File: config.mk
export PLATFORM = asap7
export DESIGN_NAME = puf_measure_ctrl
export DESIGN_NICKNAME = d
export VERILOG_FILES = /design/src/rtl/puf_ctrl_pkg.sv /design/src/rtl/puf_window_timer.sv /design/src/rtl/puf_measure_ctrl.sv
export SDC_FILE = /design/constraint.sdc
export NUM_CORES = 1
export LEC_CHECK = 0
export BUFFER_PORTS_ARGS = -buffer_cell BUFx2_ASAP7_75t_R
export CAP_MARGIN = 20
export CORE_ASPECT_RATIO = 1.5
export CORE_MARGIN = 1.5
export CORE_UTILIZATION = 54
export CORNER = WC
export DETAILED_ROUTE_END_ITERATION = 6
export PLACE_DENSITY = 0.77
export RECOVER_POWER = 100
export SYNTH_ARGS = -nofsm -noshare
export SYNTH_HDL_FRONTEND = slang
export SYNTH_SLANG_ARGS = --single-unit
File: constraint.sdc
# times in ps, capacitances in fF
create_clock -name clk -period 780 [get_ports clk]
set_clock_uncertainty 20 [all_clocks]
set_input_delay 39 -clock clk [delete_from_list [all_inputs] [get_ports clk]]
set_output_delay 39 -clock clk [all_outputs]
set_load 5 [all_outputs]
File: src/rtl/puf_ctrl_pkg.sv
// puf_ctrl_pkg: shared types and constants for the ring-oscillator PUF
// measurement sequencer.
//   state_t  - sequencer states (exposed on the controller's state_dbg port)
//   CW       - default edge-counter width
//   CLR_CYC  - cycles the counter clear is held before each window
//   max3     - helper used to size the phase timer
package puf_ctrl_pkg;

    localparam int CW      = 16;
    localparam int CLR_CYC = 2;

    typedef enum logic [2:0] {
        S_IDLE    = 3'd0,
        S_CLEAR   = 3'd1,
        S_RUN     = 3'd2,
        S_SETTLE  = 3'd3,
        S_COMPARE = 3'd4,
        S_DONE    = 3'd5
    } state_t;

    function automatic int max3(input int a, input int b, input int c);
        int m;
        m = (a > b) ? a : b;
        return (m > c) ? m : c;
    endfunction

endpackage

File: src/rtl/puf_window_timer.sv
// puf_window_timer: loadable down-counter shared by the CLEAR, RUN and
// SETTLE phases.
//   clk, rst_n - clock, asynchronous active-low reset
//   load       - start a new interval of (load_val + 1) cycles
//   load_val   - interval length minus one
//   done       - single-cycle pulse in the last cycle of the interval
module puf_window_timer #(
    parameter int TW = 4
) (
    input  logic          clk,
    input  logic          rst_n,
    input  logic          load,
    input  logic [TW-1:0] load_val,
    output logic          done
);

    logic [TW-1:0] cnt;
    logic          active;

    always_ff @(posedge clk or negedge rst_n) begin
        if (!rst_n) begin
            cnt    <= '0;
            active <= 1'b0;
        end else if (load) begin
            cnt    <= load_val;
            active <= 1'b1;
        end else if (active) begin
            if (cnt == '0) begin
                active <= 1'b0;
            end else begin
                cnt <= cnt - 1'b1;
            end
        end
    end

    // Only pulses while an interval is live, so a stale zero count in
    // IDLE never looks like a phase end.
    assign done = active && (cnt == '0);

endmodule

File: src/rtl/puf_measure_ctrl.sv
// puf_measure_ctrl: sequencer for the ring-oscillator PUF measurement path.
// For each of RESP_BITS oscillator pairs it clears the counters, runs the
// oscillators for WINDOW cycles, waits SETTLE cycles, compares the counts
// and shifts one response bit into resp_data.
//   req_valid/req_ready/req_chal     - challenge handshake
//   abort                            - synchronous cancel of a measurement
//   osc_en, cnt_clr, sel_a, sel_b    - oscillator bank / counter controls
//   count_a, count_b                 - chain counts, quasi-static after SETTLE
//   resp_valid/resp_ready/resp_data/resp_weak - response handshake
//   busy                             - not idle
//   state_dbg                        - current sequencer state (state_t)
//
// Handshakes: a transfer happens on a rising clk edge where valid and ready
// are both high. req_ready is high only in IDLE; once resp_valid rises,
// resp_data and resp_weak hold until the transfer completes.
module puf_measure_ctrl #(
    parameter int RESP_BITS = 8,
    parameter int WINDOW    = 1024,
    parameter int SETTLE    = 4,
    parameter int MARGIN    = 8,
    parameter int CW        = puf_ctrl_pkg::CW
) (
    input  logic                 clk,
    input  logic                 rst_n,
    input  logic                 req_valid,
    output logic                 req_ready,
    input  logic [7:0]           req_chal,
    input  logic                 abort,
    output logic                 osc_en,
    output logic                 cnt_clr,
    output logic [3:0]           sel_a,
    output logic [3:0]           sel_b,
    input  logic [CW-1:0]        count_a,
    input  logic [CW-1:0]        count_b,
    output logic                 resp_valid,
    input  logic                 resp_ready,
    output logic [RESP_BITS-1:0] resp_data,
    output logic                 resp_weak,
    output logic                 busy,
    output logic [2:0]           state_dbg
);

    import puf_ctrl_pkg::*;

    localparam int TW = $clog2(max3(WINDOW, SETTLE, 2));
    localparam int IW = (RESP_BITS > 1) ? $clog2(RESP_BITS) : 1;
    localparam logic [CW:0] MARGIN_W = (CW + 1)'(MARGIN);

    state_t        state, state_next;
    logic [IW-1:0] bit_idx;
    logic          t_load;
    logic [TW-1:0] t_val;
    logic          t_done;
    logic          abort_hit;
    logic          last_bit;
    logic          a_gt_b;
    logic [CW:0]   diff;
    logic          is_weak;

    puf_window_timer #(.TW(TW)) u_timer (
        .clk      (clk),
        .rst_n    (rst_n),
        .load     (t_load),
        .load_val (t_val),
        .done     (t_done)
    );

    // Absolute difference at CW+1 bits so extreme counts cannot wrap.
    always_comb begin
        a_gt_b  = (count_a > count_b);
        diff    = a_gt_b ? ({1'b0, count_a} - {1'b0, count_b})
                         : ({1'b0, count_b} - {1'b0, count_a});
        is_weak = (diff < MARGIN_W);
    end

    assign last_bit = (bit_idx == IW'(RESP_BITS - 1));

    always_comb begin
        state_next = state;
        t_load     = 1'b0;
        t_val      = '0;
        abort_hit  = 1'b0;
        case (state)
            S_IDLE: begin
                if (req_valid) begin
                    state_next = S_CLEAR;
                    t_load     = 1'b1;
                    t_val      = TW'(CLR_CYC - 1);
                end
            end
            S_CLEAR: begin
                if (t_done) begin
                    state_next = S_RUN;
                    t_load     = 1'b1;
                    t_val      = TW'(WINDOW - 1);
                end
            end
            S_RUN: begin
                if (t_done) begin
                    state_next = S_SETTLE;
                    t_load     = 1'b1;
                    t_val      = TW'(SETTLE - 1);
                end
            end
            S_SETTLE: begin
                if (t_done) begin
                    state_next = S_COMPARE;
                end
            end
            S_COMPARE: begin
                if (last_bit) begin
                    state_next = S_DONE;
                end else begin
                    state_next = S_CLEAR;
                    t_load     = 1'b1;
                    t_val      = TW'(CLR_CYC - 1);
                end
            end
            S_DONE: begin
                if (resp_ready) begin
                    state_next = S_IDLE;
                end
            end
            default: state_next = S_IDLE;
        endcase
        // Abort only cancels an in-flight measurement; a finished response
        // and an idle controller are left alone.
        if (abort && (state != S_IDLE) && (state != S_DONE)) begin
            abort_hit  = 1'b1;
            state_next = S_IDLE;
            t_load     = 1'b0;
        end
    end

    // Outputs are registered from the next state so they change on the
    // same edge as the state itself.
    always_ff @(posedge clk or negedge rst_n) begin
        if (!rst_n) begin
            state      <= S_IDLE;
            req_ready  <= 1'b1;
            busy       <= 1'b0;
            osc_en     <= 1'b0;
            cnt_clr    <= 1'b0;
            resp_valid <= 1'b0;
            sel_a      <= '0;
            sel_b      <= '0;
            bit_idx    <= '0;
            resp_data  <= '0;
            resp_weak  <= 1'b0;
        end else begin
            state      <= state_next;
            req_ready  <= (state_next == S_IDLE);
            busy       <= (state_next != S_IDLE);
            osc_en     <= (state_next == S_RUN);
            cnt_clr    <= (state_next == S_CLEAR);
            resp_valid <= (state_next == S_DONE);
            if ((state == S_IDLE) && req_valid) begin
                sel_a     <= req_chal[3:0];
                sel_b     <= req_chal[7:4];
                bit_idx   <= '0;
                resp_data <= '0;
                resp_weak <= 1'b0;
            end else if (abort_hit) begin
                resp_data <= '0;
                resp_weak <= 1'b0;
            end else if (state == S_COMPARE) begin
                resp_data[bit_idx] <= a_gt_b;
                resp_weak          <= resp_weak | is_weak;
                // Selects step by one per bit and wrap mod 16 naturally.
                if (!last_bit) begin
                    bit_idx <= bit_idx + 1'b1;
                    sel_a   <= sel_a + 4'd1;
                    sel_b   <= sel_b + 4'd1;
                end
            end
        end
    end

    assign state_dbg = state;

endmodule

==> results.ini, run 1 <==
[detailed_routing]
via_per_inst = 6.84
drc_errors = 0
wl_per_cell_um = 1.84
drtIter0Drc = 73
via_count = 5062
routed_wl_mm = 1.36
ant_nets = 0
drt-pass1-iter-count = 4

[logic_synthesis]
synth_flop_cell = DFFASRHQNx1
synth_comb_area_leader = compound AO/OA/AOI/OAI gates
ys_ff_latch = 39
yosys.area_share.simple_pct = 23.5
synthAdderAreaFrac_pct = 2.21
synth_xor_area_share_pct = 7.92
synth_area_per_cell_um2 = 0.123
seq_area_frac_synth_pct = 22.6
synth_compound_area_share_pct = 34.9
async_reset_ff_share_pct = 100
yosys_warnings = 1
synthCells = 532
synthesis.area_um2 = 65.4
synthDistinctLibCells = 48

[global_routing]
grt_pass1_vias = 4858
grt_max_degree = 38
track_usage_pct = 8.35
grt_pass1_wl_mm = 2.23
overflow = 0

[setup_path]
end_kind = flip-flop
rr_startpoint = u_timer.cnt[0]
crit_start = u_timer.cnt[0]
cpMaxStageDelayCell = DFFASRHQNx1
cp.buffers_inverters = 0
slowest_delay_ps = 116
critical_path_class = reg -> reg
worst_ep_required_time_ps = 812
crit_chain = AND4x1, AND5x1, AND3x1, AND2x2, NAND3x2, NAND2x1, AND4x1, NOR2x2, AO21x1, AOI21x1
path_max_fanout = 10
critPathMostFrequentCell = AND4x1
crit_path_start_kind = flip-flop
path_delay_family = simple AND/OR/NAND/NOR gates
critical_path_arrival_ps = 745

[clock_tree]
numCtsBuffers = 5
cts_tree = done
worstSkewPairLatency_ps = 82
cts-resized-gates = 0
htreeDepth = 2
clock-root-buffer = BUFx4
path_clk_slew_ps = 34
cts.sinks = 39
clockBufferDepth = 2

[placement]
gp_congestion = 0.555
dp.cells = 716
hpwl_mm = 1.14
portBuffers = 69

[sta]
setup_violations = 0
finalCritPeriodShare_pct = 91.4
rsz0062_at_grt = false
slew_violations = 0
hold_viol = 0
slew_headroom_pct = 21.6
fmax_ghz = 1.40
tns_ps = 0
worst_pin_slew_ps = 251
post-route-min-period_ps = 713

[job]
maxCapViolCount = 0

[floorplanning]
core_area_um2 = 119
start_util_pct = 55.1
dieArea_um2 = 197
io_pins = 70
die_y_um = 16.5
die_x_um = 12.0
num_rows = 49

[power]
p_leak_nw = 737
vdd_drop_max_mv = 1.17
power.density_nw_per_um2 = 3530

[cells_and_area]
n_antenna_cell = 0
layout-drive-gt1-share_pct = 39.4
area_growth_pct = 14.1
n_fill_cell = 690
final_net_count = 686
final_util_pct = 62.9
final_cell_mix = 90 x BUFx2, 69 x INVx1, 50 x AO21x1, 47 x NAND2x1
finalNonFillerCells = 740
layout_commonest_cell = BUFx2

[worst_hold_path]
min_path_type = in -> async

[run_status]
run_status = finished, final reports clean

==> cell type report <==
class / count / area, µm² / share of cell area (%)
multi-input combinational: 393 / 44.5 / 59.6
sequential: 39 / 14.8 / 19.8
timing repair buffer: 90 / 6.56 / 8.80
inverter: 73 / 3.25 / 4.36
tap: 98 / 2.86 / 3.83
tie: 39 / 1.71 / 2.29
clock buffer: 7 / 0.889 / 1.19
clock inverter: 1 / 0.0729 / 0.0978
==> where the power goes <==
part | leakage [nW] | switching, W | internal [W]
registers | 82.7 | 0.0000155 | 0.0000575
logic | 638 | 0.0000850 | 0.0000727
clock network | 16.9 | 0.0000151 | 0.0000170
total | 737 | 0.000115 | 0.000147
==> timing repair <==
action / in CTS / in global routing
hold buffers: 16 / 0
endpoints found under the hold margin: 11 / 0
setup buffers: 0 / 0
==> cell usage after synthesis (all sizes together), types with 11 or more instances <==
library cell  number  area share, %
INV               73            5.0
AO21              52            7.0
NAND2             47            6.4
DFFASRHQN         39             23
OA21              35            5.5
AND2              30            4.2
XNOR2             27            6.7
BUF               26            3.9
OAI21             22            3.9
OR3               22            2.9
AND3              21            2.8
AOI21             13            2.3
AO22              11            2.2
MAJ               11            2.2
OA211             11            2.0
OR2               11            1.5
==> stage by stage <==
| step | worst slack, ps | power [W] | hold slack, ps | area [µm²] |
|---|---|---|---|---|
| floorplan | 144 | 0.000202 | -23.8 | 67.0 |
| global placement | 133 | 0.000229 | 12.5 | 72.8 |
| detailed placement | 123 | 0.000232 | 13.0 | 72.8 |
| CTS | 121 | 0.000265 | 11.7 | 74.9 |
| global route | 51.2 | 0.000274 | 15.4 | 74.6 |
| finish | 67.2 | 0.000263 | 13.7 | 74.6 |
==> tightest hold or removal path, cell delays in order <==
cell   delay, ps
BUFx2         19
BUFx2         23
BUFx2         23
BUFx2         24
BUFx2         27
==> path summary, 6_finish.rpt <==
path / slack, ps / endpoint / depth (start not counted)
worst max-delay path: 67 / u_timer.cnt[5] / 10
worst min-delay path: 14 / resp_valid / 5
worst max register to register: 67 / u_timer.cnt[5] / 10
worst min register to register: 67 / sel_a[3] / 1
max in group asynchronous: 557 / req_ready / 5
min in group clk: 18 / sel_b[3] / 4
==> flip-flops by register name (all words and copies together), names as in the netlist <==
register / cells
bit_idx: 3
req_ready: 1
resp_data: 8
u_timer.active: 1
u_timer.cnt: 10
sel_b: 4
osc_en: 1
resp_valid: 1
resp_weak: 1
sel_a: 4
cnt_clr: 1
busy: 1
state_dbg: 3
==> cells by family (layout without fill, tap and decap cells) <==
| family | after synthesis | count (layout) |
|---|---|---|
| compound gates | 188 | 188 |
| xor+xnor | 32 | 32 |
| fa+ha+maj | 11 | 11 |
| buf+inv | 99 | 171 |
| flops | 39 | 39 |
| other cells | 1 | 39 |
| simple gates | 162 | 162 |
==> layer usage <==
layer  wire [µm]  up-vias  GRT usage [%]
M1             -     2038              -
M7             0        -              0
M6             0        0              0
M5            57        0           2.77
M3           798      238           21.1
M4            85       38           1.28
M2           419     2748           14.6
No activity file was read; power rests on OpenSTA's default activity.
==> inputs of run 2 (changes only) <==
--- a/config.mk
+++ b/config.mk
@@ -5,6 +5,7 @@
 export SDC_FILE = /design/constraint.sdc
 export NUM_CORES = 1
 export LEC_CHECK = 0
+export ABC_AREA = 1
 export BUFFER_PORTS_ARGS = -buffer_cell BUFx2_ASAP7_75t_R
 export CAP_MARGIN = 20
 export CORE_ASPECT_RATIO = 1.5
@@ -12,6 +13,7 @@
 export CORE_UTILIZATION = 54
 export CORNER = WC
 export DETAILED_ROUTE_END_ITERATION = 6
+export GPL_TIMING_DRIVEN = 0
 export PLACE_DENSITY = 0.77
 export RECOVER_POWER = 100
 export SYNTH_ARGS = -nofsm -noshare
==> run 2 against run 1 <==
Setup slack gained 48 ps. Sequential power fell by 8.8%. Non-clock buffer count up 10. Largest power group unchanged. Highest routed layer unchanged.
==> results.ini, run 2 <==
[run_status]
run_status = finished, final reports clean

[global_routing]
grt_pass1_wl_mm = 2.24
grt_max_degree = 40
overflow = 0
grt_pass1_vias = 5178
track_usage_pct = 8.03

[logic_synthesis]
yosys.area_share.simple_pct = 29.9
synth_flop_cell = DFFASRHQNx1
synth_top_cells_by_count = 96 x INVx1, 83 x AOI21x1, 76 x NAND2x1, 62 x NOR2x1, 49 x OAI21x1
synth_top_area_cell = DFFASRHQNx1
synthAdderAreaFrac_pct = 0
synthesis.area_um2 = 68.4
ys_top_cells_by_area = DFFASRHQNx1 22%, AOI21x1 14%, NAND2x1 9.7%
seq_area_frac_synth_pct = 21.6
yosys_warnings = 1
synth_compound_area_share_pct = 29.4
synth.most_common_cell = INVx1
async_reset_ff_share_pct = 100
synth_comb_area_leader = simple AND/OR/NAND/NOR gates
synth_xor_area_share_pct = 10.1
synthDistinctLibCells = 34
synth_top_area_share_pct = 21.6
synth_area_per_cell_um2 = 0.117
synthCells = 585
ys_ff_latch = 39

[placement]
portBuffers = 69
gp_congestion = 0.528
placed_cell_area_um2 = 78.0
pre_cts_ws_ps = 185
hpwl_mm = 1.15

[power]
p_leak_nw = 768
vdd_drop_max_mv = 1.82
power.density_nw_per_um2 = 3470

[setup_path]
end_kind = flip-flop
crit_path_start_kind = flip-flop
crit_chain = INVx1, OR3x1, AND3x1, BUFx2, NOR2x1, NOR2x1, INVx2, AOI21x1, BUFx6f, NAND2x1, INVx4, OAI21x1
critical_path_class = reg -> reg
cpMaxStageDelayCell = DFFASRHQNx1
rr_startpoint = state_dbg[1]
r2r-end = u_timer.cnt[2]
rrSetupSlack_ps = 115
critical_path_arrival_ps = 695
worst_ep_required_time_ps = 810
critPathMostFrequentCell = NOR2x1
rr_worst_depth = 12
slowest_delay_ps = 118
path_max_fanout = 9

[cells_and_area]
ff_latch_area_um2 = 14.8
layout-drive-gt1-share_pct = 27.5
final_net_count = 757
final_cell_mix = 97 x INVx1, 96 x BUFx2, 83 x AOI21x1, 77 x NAND2x1, 64 x NOR2x1
n_fill_cell = 703
multi_input_area_um2 = 47.3
final_util_pct = 64.5
area_growth_pct = 16.2
layout_commonest_cell = INVx1
largest_reg_flops = 10
regMostFlops = u_timer.cnt
design_area_um2 = 79.5
reg.largest.list = u_timer.cnt (10), resp_data (8)
n_antenna_cell = 0

[detailed_routing]
via_count = 5095
m3_length_um = 784
drtIter0Drc = 78
topRoutingLayerUsed = M5
drc_errors = 0
routed_wl_mm = 1.31
via_per_inst = 6.27
drt-pass1-iter-count = 5
m2_length_um = 414
wl_per_cell_um = 1.62
ant_nets = 0
wl_m4_um = 71

[clock_tree]
path_clk_slew_ps = 37
cts.sinks = 39
worstSkewPairLatency_ps = 82
postCtsSetupRepairBufs = 0
cts-resized-gates = 0
cts_tree = done
htreeDepth = 2
numCtsBuffers = 5
cts_hold_buf = 13
clock-root-buffer = BUFx4
clockBufferDepth = 2

[floorplanning]
die_x_um = 12.2
dieArea_um2 = 205
die_y_um = 16.8
io_pins = 70
core_area_um2 = 123
start_util_pct = 55.5
num_rows = 50

[sta]
post-route-min-period_ps = 665
setup_violations = 0
whs_ps = 5.42
rsz0062_at_grt = false
fmax_ghz = 1.50
tns_ps = 0
slew_violations = 0
finalCritPeriodShare_pct = 85.2
hold_viol = 0
worst_pin_slew_ps = 264
slew_headroom_pct = 17.4
final.setup.worst_slack_ps = 115

[job]
maxCapViolCount = 0

[worst_hold_path]
min_path_type = in -> async

-- run 2: cell types whose count changed after synthesis, moves of 12 or more --
cell / change
AND2x2: -17
OAI21x1: +27
OR3x1: -19
AO21x1: -36
INVx1: +27
NAND3x1: +17
NAND2x1: +30
OA21x2: -21
NOR2x1: +53
XNOR2x2: -12
XOR2x2: +26
AOI21x1: +70
-- run 2: cell families (layout without fill, tap and decap cells) --
kind of cell,Yosys count,count (layout)
XOR/XNOR,43,43
other,1,39
AND/OR/NAND/NOR,207,207
AO/OA/AOI/OAI,176,176
buffers and inverters,119,209
flip-flops,39,39
-- run 2: area by class of cell --
type | count | area share [%]
Timing Repair Buffer | 82 | 7.52
Clock inverter | 3 | 0.294
Clock buffer | 5 | 0.642
Inverter | 101 | 5.67
Sequential cell | 39 | 18.6
Tie cell | 39 | 2.15
Multi-Input combinational cell | 426 | 59.5
Tap cell | 100 | 3.67
Buffer | 18 | 1.98
-- run 2: power breakdown --
group	internal (W)	switching (W)
logic	0.0000736	0.000109
clock network	0.0000104	0.0000158
registers	0.0000561	0.0000104
-- run 2: worst max path at each step --
stage | slack (ps) | end | startpoint | cells past startpoint
2_1_floorplan | 215 | u_timer.cnt[8] | state_dbg[1] | 12
3_3_place_gp | 186 | u_timer.cnt[8] | u_timer.cnt[0] | 11
3_5_place_dp | 185 | u_timer.cnt[8] | u_timer.cnt[1] | 11
4_1_cts | 180 | u_timer.cnt[8] | u_timer.cnt[1] | 11
5_1_grt | 81 | u_timer.cnt[6] | state_dbg[1] | 12
6_report | 115 | u_timer.cnt[2] | state_dbg[1] | 12
-- run 2: worst max-delay path, delay by kind of cell, from the launching register on --
kind	cells	cell delay (ps)
buffers and inverters	5	195
AO/OA/AOI/OAI	2	51
flip-flops	1	118
AND/OR/NAND/NOR	5	246
-- run 2: per-layer routing --
| layer | up-vias | GRT usage (%) |
|---|---|---|
| M5 | 0 | 2.22 |
| M7 | - | 0 |
| M1 | 2097 | - |
| M2 | 2763 | 14.2 |
| M6 | 0 | 0 |
| M3 | 204 | 20.5 |
| M4 | 31 | 1.10 |
-- run 2: metrics by stage --
step | cells | total power (W)
after floorplan | 623 | 0.000222
after global placement | 792 | 0.000249
after detailed placement | 792 | 0.000252
after CTS | 813 | 0.000279
after global routing | 813 | 0.000288
final | 813 | 0.000276
==> inputs of run 3 (changes only) <==
--- a/config.mk
+++ b/config.mk
@@ -8,7 +8,7 @@
 export ABC_AREA = 1
 export BUFFER_PORTS_ARGS = -buffer_cell BUFx2_ASAP7_75t_R
 export CAP_MARGIN = 20
-export CORE_ASPECT_RATIO = 1.5
+export CORE_ASPECT_RATIO = 1.25
 export CORE_MARGIN = 1.5
 export CORE_UTILIZATION = 54
 export CORNER = WC
==> run 3 against run 2 <==
Via count is essentially flat. Non-clock buffer count is the same. Cell count shrank 0.98%. Design area shrank 0.28%. Core utilization shrank 0.97 points. Highest routed layer unchanged. Die area shrank 0.49%. Critical path type unchanged. Power grew 0.54%. First-iteration DRC count shrank 38%.
==> results.ini, run 3 (synthesized netlist as in run 2, its figures left out) <==
[setup_path]
worst_ep_required_time_ps = 811
critical_path_arrival_ps = 699
path_delay_family = simple AND/OR/NAND/NOR gates
end_kind = flip-flop
crit_chain = INVx1, OR3x1, AND3x1, BUFx2, NOR2x1, NOR2x1, INVx1, AOI21x1, BUFx6f, NAND2x2, INVx4, OAI21x1
cpMaxStageDelayCell = DFFASRHQNx1
crit_path_start_kind = flip-flop
critical_path_class = reg -> reg
cp.buffers_inverters = 5
slowest_delay_ps = 119
path_max_fanout = 9

[clock_tree]
cts.sinks = 39
htreeDepth = 2
cts-resized-gates = 0
numCtsBuffers = 5
path_clk_slew_ps = 36
worstSkewPairLatency_ps = 82
cts_tree = done
clock-root-buffer = BUFx4
clockBufferDepth = 2

[placement]
gp_congestion = 0.529
hpwl_mm = 1.14
dp.cells = 784
portBuffers = 69

[floorplanning]
die_x_um = 13.1
io_pins = 70
start_util_pct = 54.8
num_rows = 46
dieArea_um2 = 204
die_y_um = 15.6
core_area_um2 = 125

[cells_and_area]
layout_commonest_cell = INVx1
n_fill_cell = 720
area_growth_pct = 15.9
regMostFlops = u_timer.cnt
reg.largest.list = u_timer.cnt (10), resp_data (8)
multi_input_area_um2 = 47.3
final_cell_mix = 99 x INVx1, 97 x BUFx2, 83 x AOI21x1, 76 x NAND2x1, 64 x NOR2x1
n_antenna_cell = 0
finalNonFillerCells = 805
layout-drive-gt1-share_pct = 27.3
largest_reg_flops = 10
ff_latch_area_um2 = 14.8
final_net_count = 757

[sta]
hold_viol = 0
post-route-min-period_ps = 668
worst_pin_slew_ps = 267
slew_violations = 0
slew_headroom_pct = 16.7
setup_violations = 0
tns_ps = 0
rsz0062_at_grt = false
finalCritPeriodShare_pct = 85.7
fmax_ghz = 1.50

[worst_hold_path]
min_path_type = in -> async

[detailed_routing]
via_per_inst = 6.33
ant_nets = 0
routed_wl_mm = 1.31
drtIter0Drc = 48
wl_per_cell_um = 1.63
via_count = 5099
drc_errors = 0
drt-pass1-iter-count = 3

[power]
vdd_drop_max_mv = 1.99
power.density_nw_per_um2 = 3500
p_leak_nw = 766

[global_routing]
grt_pass1_wl_mm = 2.21
grt_max_degree = 40
overflow = 0
track_usage_pct = 8.04
grt_pass1_vias = 5097

[job]
maxCapViolCount = 0

[run_status]
run_status = finished, final reports clean

run 3: cell count changes in the layout (fill, tap and decap cells not counted), sizes merged:
cell	before	now
INV	104	103
BUF	105	106
run 3: what timing repair did:
action / 4_1_cts / 5_1_grt
hold buffers: 13 / 0
setup buffers: 0 / 0
setup endpoints to repair: 0 / 0
hold endpoints to repair: 47 / 0
run 3: final cells by class:
cell class,instances,share of cell area (%)
repair buffers,82,7.54
plain buffers,18,1.99
inverters,101,5.65
clock inverters,2,0.184
clock buffers,6,0.736
multi-input cells,426,59.7
tie cells,39,2.15
well taps,92,3.39
flip-flops and latches,39,18.7
run 3: per-layer routing:
| layer | up-vias | routed length (µm) | track usage [%] |
|---|---|---|---|
| M5 | 0 | 47 | 2.50 |
| M7 | - | 0 | 0 |
| M1 | 2097 | - | - |
| M3 | 179 | 749 | 19.0 |
| M4 | 35 | 74 | 1.37 |
| M2 | 2788 | 437 | 15.4 |
| M6 | 0 | 0 | 0 |
run 3: through the flow:
step	util, %	hold WS [ps]	total power, W	instance area (µm²)	setup WS, ps
floorplan	-	-23.8	0.000222	70.0	215
global placement	62.3	61.2	0.000249	77.8	188
detailed placement	62.3	61.9	0.000252	77.8	178
CTS	63.7	9.10	0.000279	79.4	175
global route	63.5	9.67	0.000289	79.2	88.6
finish	63.5	2.59	0.000277	79.2	112
run 3: final timing paths:
| path | start | to | slack, ps | depth (start not counted) |
|---|---|---|---|---|
| min in group clk | req_chal[4] | sel_b[0] | 13 | 4 |
| max reg2reg | state_dbg[1] | u_timer.cnt[4] | 112 | 12 |
| min reg2reg | resp_weak | resp_weak | 66 | 1 |
| max in group asynchronous | rst_n | req_ready | 611 | 2 |
| min | rst_n | sel_b[2] | 3 | 2 |
| max | state_dbg[1] | u_timer.cnt[4] | 112 | 12 |
run 3: where the power goes:
group,internal [W],total (W),leakage [nW],switching [W]
sequential,0.0000562,0.0000668,82.8,0.0000106
clock,0.0000109,0.0000258,11.3,0.0000150
combinational,0.0000738,0.000185,672,0.000110
total,0.000141,0.000277,766,0.000136
